$ cat src/rtl/updi_pkg.sv
// Shared UPDI definitions: instruction opcodes, pointer and size field codes,
// block-writer failure causes and block-writer FSM states.
package updi_pkg;

  typedef enum logic [3:0] {
    UPDI_LDS    = 4'h0,
    UPDI_STS    = 4'h1,
    UPDI_LD     = 4'h2,
    UPDI_ST     = 4'h3,
    UPDI_LDCS   = 4'h4,
    UPDI_STCS   = 4'h5,
    UPDI_REPEAT = 4'h6,
    UPDI_KEY    = 4'h7
  } updi_instruction;

  // Pointer-access field codes for LD/ST.
  localparam logic [1:0] PTR_INDIRECT = 2'd0;
  localparam logic [1:0] PTR_INC      = 2'd1;
  localparam logic [1:0] PTR_REG      = 2'd2;

  // Operand size field codes.
  localparam logic [1:0] SIZE_BYTE = 2'd0;
  localparam logic [1:0] SIZE_WORD = 2'd1;

  typedef enum logic [1:0] {
    ERR_NONE   = 2'd0,
    ERR_LENGTH = 2'd1,
    ERR_ACK    = 2'd2
  } updi_err_code_e;

  typedef enum logic [3:0] {
    BW_IDLE,
    BW_SET_PTR,
    BW_SET_PTR_WAIT,
    BW_REPEAT,
    BW_REPEAT_WAIT,
    BW_STORE,
    BW_STORE_WAIT,
    BW_DONE,
    BW_ERROR
  } bw_state_e;

endpackage

$ cat src/rtl/updi_block_writer.sv
// Writes a block of bytes into UPDI data space: one pointer load, then
// REPEAT + ST *ptr++ bursts of at most CHUNK_BYTES bytes until the block is done.
module updi_block_writer
  import updi_pkg::*;
#(
  parameter int MAX_DATA_SIZE  = 64,
  parameter int DATA_ADDR_BITS = $clog2(MAX_DATA_SIZE),
  parameter int CHUNK_BYTES    = MAX_DATA_SIZE / 2,
  parameter int BLOCK_MAX_SIZE = 128
) (
  input  logic                      clk,
  input  logic                      rst,
  input  logic                      start,
  input  logic [15:0]               block_address,
  input  logic [7:0]                block_length,
  input  logic [7:0]                block_data [BLOCK_MAX_SIZE],
  output logic                      busy,
  output logic                      done,
  output logic                      error,
  output logic [1:0]                err_code,
  output logic                      instr_converter_en,
  output updi_instruction           instruction,
  output logic [1:0]                size_a,
  output logic [1:0]                size_b,
  output logic [1:0]                ptr,
  output logic [7:0]                data [MAX_DATA_SIZE],
  output logic [DATA_ADDR_BITS-1:0] data_len,
  output logic [MAX_DATA_SIZE-1:0]  wait_ack_after,
  output logic                      tx_start,
  input  logic                      tx_ready,
  input  logic                      ack_error
);

  localparam logic [7:0] CHUNK_N = 8'(CHUNK_BYTES);
  localparam int         BD_BITS = (BLOCK_MAX_SIZE > 1) ? $clog2(BLOCK_MAX_SIZE) : 1;

  bw_state_e      state_q, state_d;
  logic [15:0]    addr_q, addr_d;
  logic [7:0]     remaining_q, remaining_d;
  logic [7:0]     offset_q, offset_d;
  logic           armed_q, armed_d;
  logic           error_q, error_d;
  updi_err_code_e err_code_q, err_code_d;

  // Burst size from the registered count, and the size of the burst after it.
  logic [7:0] chunk_n;
  logic [7:0] rem_after;
  logic [7:0] chunk_after;

  assign chunk_n     = (remaining_q < CHUNK_N) ? remaining_q : CHUNK_N;
  assign rem_after   = remaining_q - chunk_n;
  assign chunk_after = (rem_after < CHUNK_N) ? rem_after : CHUNK_N;

  // Per-lane STORE payload: lane i carries block_data[offset+i] while i < n.
  logic [7:0]               store_byte [MAX_DATA_SIZE];
  logic [MAX_DATA_SIZE-1:0] store_mask;

  for (genvar gi = 0; gi < MAX_DATA_SIZE; gi++) begin : g_lane
    localparam logic [8:0] LANE = 9'(gi);
    logic [8:0] src_idx;
    assign src_idx         = {1'b0, offset_q} + LANE;
    assign store_mask[gi]  = (LANE < {1'b0, chunk_n});
    assign store_byte[gi]  = (store_mask[gi] && (src_idx < 9'(BLOCK_MAX_SIZE)))
                             ? block_data[src_idx[BD_BITS-1:0]] : 8'h00;
  end

  assign error    = error_q;
  assign err_code = err_code_q;

  // Next-state, counter updates and instruction fields for the current state.
  always_comb begin
    state_d            = state_q;
    addr_d             = addr_q;
    remaining_d        = remaining_q;
    offset_d           = offset_q;
    armed_d            = armed_q;
    error_d            = error_q;
    err_code_d         = err_code_q;
    busy               = (state_q != BW_IDLE);
    done               = 1'b0;
    instr_converter_en = 1'b0;
    instruction        = UPDI_ST;
    size_a             = SIZE_BYTE;
    size_b             = SIZE_BYTE;
    ptr                = PTR_INDIRECT;
    data               = '{default: 8'h00};
    data_len           = '0;
    wait_ack_after     = '0;
    tx_start           = 1'b0;

    unique case (state_q)
      BW_IDLE: begin
        if (start) begin
          addr_d      = block_address;
          error_d     = 1'b0;
          err_code_d  = ERR_NONE;
          remaining_d = '0;
          offset_d    = '0;
          if (block_length == 8'd0) begin
            state_d = BW_DONE;
          end else if ({1'b0, block_length} > 9'(BLOCK_MAX_SIZE)) begin
            state_d    = BW_ERROR;
            error_d    = 1'b1;
            err_code_d = ERR_LENGTH;
          end else begin
            state_d     = BW_SET_PTR;
            remaining_d = block_length;
          end
        end
      end

      BW_SET_PTR: begin
        instr_converter_en = 1'b1;
        ptr                = PTR_REG;
        size_b             = SIZE_WORD;
        data[0]            = addr_q[7:0];
        data[1]            = addr_q[15:8];
        data_len           = DATA_ADDR_BITS'(2);
        wait_ack_after[1]  = 1'b1;
        if (tx_ready) begin
          tx_start = 1'b1;
          armed_d  = 1'b0;
          state_d  = BW_SET_PTR_WAIT;
        end
      end

      BW_REPEAT: begin
        instr_converter_en = 1'b1;
        instruction        = UPDI_REPEAT;
        data[0]            = chunk_n - 8'd1;
        data_len           = DATA_ADDR_BITS'(1);
        if (tx_ready) begin
          tx_start = 1'b1;
          armed_d  = 1'b0;
          state_d  = BW_REPEAT_WAIT;
        end
      end

      BW_STORE: begin
        instr_converter_en = 1'b1;
        ptr                = PTR_INC;
        data               = store_byte;
        data_len           = DATA_ADDR_BITS'(chunk_n);
        wait_ack_after     = store_mask;
        if (tx_ready) begin
          tx_start = 1'b1;
          armed_d  = 1'b0;
          state_d  = BW_STORE_WAIT;
        end
      end

      BW_SET_PTR_WAIT, BW_REPEAT_WAIT, BW_STORE_WAIT: begin
        // The first wait cycle skips tx_ready, which may still show the pre-launch idle.
        if (ack_error) begin
          state_d    = BW_ERROR;
          error_d    = 1'b1;
          err_code_d = ERR_ACK;
        end else if (!armed_q) begin
          armed_d = 1'b1;
        end else if (tx_ready) begin
          if (state_q == BW_SET_PTR_WAIT) begin
            state_d = (chunk_n > 8'd1) ? BW_REPEAT : BW_STORE;
          end else if (state_q == BW_REPEAT_WAIT) begin
            state_d = BW_STORE;
          end else begin
            remaining_d = rem_after;
            offset_d    = offset_q + chunk_n;
            if (rem_after == 8'd0) begin
              state_d = BW_DONE;
            end else begin
              state_d = (chunk_after > 8'd1) ? BW_REPEAT : BW_STORE;
            end
          end
        end
      end

      BW_DONE: begin
        done    = 1'b1;
        state_d = BW_IDLE;
      end

      BW_ERROR: begin
        done    = 1'b1;
        state_d = BW_IDLE;
      end

      default: state_d = BW_IDLE;
    endcase
  end

  // State and datapath registers; rst returns to IDLE from any state.
  always_ff @(posedge clk) begin
    if (rst) begin
      state_q     <= BW_IDLE;
      addr_q      <= '0;
      remaining_q <= '0;
      offset_q    <= '0;
      armed_q     <= 1'b0;
      error_q     <= 1'b0;
      err_code_q  <= ERR_NONE;
    end else begin
      state_q     <= state_d;
      addr_q      <= addr_d;
      remaining_q <= remaining_d;
      offset_q    <= offset_d;
      armed_q     <= armed_d;
      error_q     <= error_d;
      err_code_q  <= err_code_d;
    end
  end

endmodule

$ cat config.mk
export PLATFORM = ihp-sg13g2
export DESIGN_NAME = updi_block_writer
export DESIGN_NICKNAME = d
export VERILOG_FILES = /design/src/rtl/updi_pkg.sv /design/src/rtl/updi_block_writer.sv
export SDC_FILE = /design/constraint.sdc
export NUM_CORES = 2
export LEC_CHECK = 0
export ABC_AREA = 1
export BUFFER_PORTS_ARGS = -buffer_cell sg13g2_buf_2
export CORE_AREA = 20 20 550 553
export CTS_CLUSTER_SIZE = 7
export DETAILED_ROUTE_END_ITERATION = 10
export DIE_AREA = 0 0 570 573
export PLACE_DENSITY = 0.81
export SYNTH_ARGS = -nofsm -noshare
export SYNTH_HDL_FRONTEND = slang
export SYNTH_SLANG_ARGS = --single-unit
$ cat constraint.sdc
create_clock -name clk -period 4.6 [get_ports clk]
set_input_delay 0.46 -clock clk [delete_from_list [all_inputs] [get_ports clk]]
set_output_delay 0.46 -clock clk [all_outputs]
set_load 0.005 [all_outputs]
==> metrics <==
status=complete, no violations; critical path type=flop to primary output; Setup-failing EPs final=0; Cell variety after synth=36; worst skew pair latency=0.17 ns; Tot GR Track Use=31.0%; Rel. slew slack=between 50% and 60%; Max Transition Viols Final=0; HP Class=flop to flop; number of global-route vias before repair=~110k; Final Critical Period=around 4.4 ns; worst path required time=about 4.1 ns; vias post-DR=about 130k; Final Hold Fails=0; flops & latches, synth=40; Clock Path Buffers=2; compound-cell area share of the yosys netlist=between 10% and 20%; FF-to-FF path depth=15; Syn Std Cell Area=141000 sq um; H-tree depth=3; Nets=a little under 20000; count of input and output buffers=between 1000 and 1500; die width=roughly 570 microns; Avg Cell Area, Syn=slightly below 9 sq um; Synth area leader=nand2_1; initial core utilization=just over 50%; number of well taps=0; hold endpoint=addr_q[7]$_SDFFE_PP0P_; Fill cells=18700; CP max FO=8; Die Area=approximately 330000 sq um; Post-CTS Setup Inserts=0; dominant synthesized flop cell=dfrbpq_1; maximum vdd ir drop=about 4 mV; leading post-synthesis cells by instance count=nand2_1, nand3_1, o21ai_1; CTS tree=built; min-delay src=addr_q[7]$_SDFFE_PP0P_; largest family of logic cells by synthesized area=simple AND/OR/NAND/NOR gates; synthesis-to-layout area growth=5.56%; DR DRC count=0; DRT antenna net count=0; Synth area leaders=nand2_1, nand3_1, o21ai_1; end of the worst register-to-register path=offset_q[7]$_SDFFE_PP0P_; max-cap viol count=0; count leader, synth=nand2_1; simple-gate share of the synthesized area=64.8%; Hold Crit Depth=2; Synth top area share=32.5%; fin util=53.3%; initial antenna violation count=4; Core Footprint=between 200000 and 300000 sq um; cells after synthesis=about 16000; Final Cycle Share=94.7%; first-pass GRT wire length=between 1000000 and 1500000 microns; Clk pin slew, worst setup/hold paths=around 0.030 ns; Reg-to-Reg Start=offset_q[1]$_SDFFE_PP0P_; multiplexer share of the synthesized area=less than 1%; max-fanout violation count=0; post-synthesis xor/xnor area fraction=0.297%; Leakage Power=8480 nW; Setup crit start kind=flop; CTS Hold Bufs=0; CTS Root Cell=buf_16; kind of end point of the critical path=primary output; share of cells above drive strength 1=approximately 8.4%; fmax=between 0.2 and 0.25 GHz; setup TNS=0 ns; Resize count post-CTS=0; grt ovf=0; Post-Layout Cell Count=~18000; IO Pins=between 1500 and 2000; Cells after DPL=roughly 18000; TritonCTS Buffers=9; worst slew pin tran=between 1 and 1.5 ns; Routed WL=between 800000 and 900000 microns; largest net degree at the start of global routing=9; Clock Sink Count=40; Pwr Density=61.6 nW/um^2; # rows=140; Post-DP HPWL=about 760000 microns; Reg2Reg Setup Slack=~2 ns; Via density=7.37; Final Skew=slightly below 0.01 ns; wire length per cell=between 40 and 50 microns; 1st-iter DRT viols=between 20000 and 30000; RD Place Congestion=around 0.98; sequential area share after synthesis=1.38%; DR pass1 iterations=9; synth warn=1; WP data arrival=~3.9 ns; Chip Height=573 microns; unrepaired setup endpoints after global routing=no
## sequential cells by signal, summed over array words and instances, names as in the netlist
register	count
remaining_q	8
armed_q	1
error	1
state_q	4
err_code	2
offset_q	8
addr_q	16
## report_power, final
group	total, mW	internal (mW)	switching, mW
Sequential	0.631	0.586	0.0447
Combinational	8.15	2.17	5.98
Clock	0.420	0.284	0.130
Total	9.20	3.04	6.15
## cells in the final DEF, fill, tap and decap left out, drive strengths merged
cell / n
or3: 1
buf: 3285
nand2b: 270
a221oi: 8
and3: 31
tielo: 292
antennanp: 7
xnor2: 29
nor2: 559
nand3: 3340
nand4: 11
tiehi: 41
nand3b: 8
nor3: 36
nor2b: 109
inv: 713
o21ai: 1558
a21oi: 780
mux2: 12
nor4: 2
dfrbpq: 40
a22oi: 27
and2: 730
nand2: 6354
a21o: 10
## worst max path at each step
stage | startpoint | to | slack (ns) | cells after the start
after floorplan | offset_q[4]$_SDFFE_PP0P_ | data[490] | 2.73 | 17
final | offset_q[0]$_SDFFE_PP0P_ | data[325] | 0.24 | 18
after detailed placement | offset_q[0]$_SDFFE_PP0P_ | data[504] | 0.72 | 18
after global placement | offset_q[0]$_SDFFE_PP0P_ | data[504] | 0.80 | 18
after CTS | offset_q[0]$_SDFFE_PP0P_ | data[504] | 0.49 | 18
after global routing | offset_q[0]$_SDFFE_PP0P_ | data[504] | 0.23 | 18
## through the flow
| stage | setup WS, ns | instance area, sq um | hold slack (ns) | total power, mW |
|---|---|---|---|---|
| 2_1_floorplan | 2.73 | 144000 | 0.266 | 4.98 |
| 3_3_place_gp | 0.803 | 149000 | 0.277 | 7.95 |
| 3_5_place_dp | 0.715 | 149000 | 0.280 | 8.07 |
| 4_1_cts | 0.495 | 149000 | 0.287 | 8.50 |
| 5_1_grt | 0.227 | 149000 | 0.296 | 9.11 |
| 6_report | 0.243 | 149000 | 0.288 | 9.20 |
## worst max-delay path, stage by stage (launching register included)
cell and delay [ns]:
dfrbpq_1 0.46, buf_2 0.31, buf_1 0.16, buf_1 0.15, buf_1 0.18, buf_1 0.19, buf_1 0.19, buf_1 0.18
nand2_1 0.08, o21ai_1 0.25, nand2b_1 0.18, o21ai_1 0.20, o21ai_1 0.54, nand2_1 0.16, nand3_1 0.08, nand3_1 0.09
nand3_1 0.05, nor2b_1 0.16, buf_2 0.12
## cells by family (layout without fill, tap and decap cells)
logic type / count (synthesis) / count (layout)
multiplexers: 12 / 12
XOR/XNOR: 29 / 29
AO/OA/AOI/OAI: 2383 / 2383
other: 2 / 340
buffers and inverters: 2436 / 3998
AND/OR/NAND/NOR: 11500 / 11500
flip-flops: 40 / 40
## layer usage
metal	vias to the layer above	routed length [microns]	global-route usage, %	part of all wire, %
Metal1	56200	-	-	-
Metal2	56600	221000	52.1	27
Metal3	17200	309000	44.1	37
Metal4	4438	196000	17.0	24
Metal5	-	106000	11.9	13
## final cells by class
| cell class | count | area [sq um] | share of cell area (%) |
|---|---|---|---|
| Antenna cell | 7 | 38.1 | 0.0255 |
| Clock buffer | 9 | 408 | 0.273 |
| Inverter | 713 | 4040 | 2.71 |
| Multi-Input combinational cell | 13900 | 114000 | 76.4 |
| Sequential cell | 40 | 1960 | 1.31 |
| Tie cell | 333 | 2420 | 1.62 |
| Timing Repair Buffer | 3276 | 26400 | 17.6 |
(Power assumes the default switching activity.)
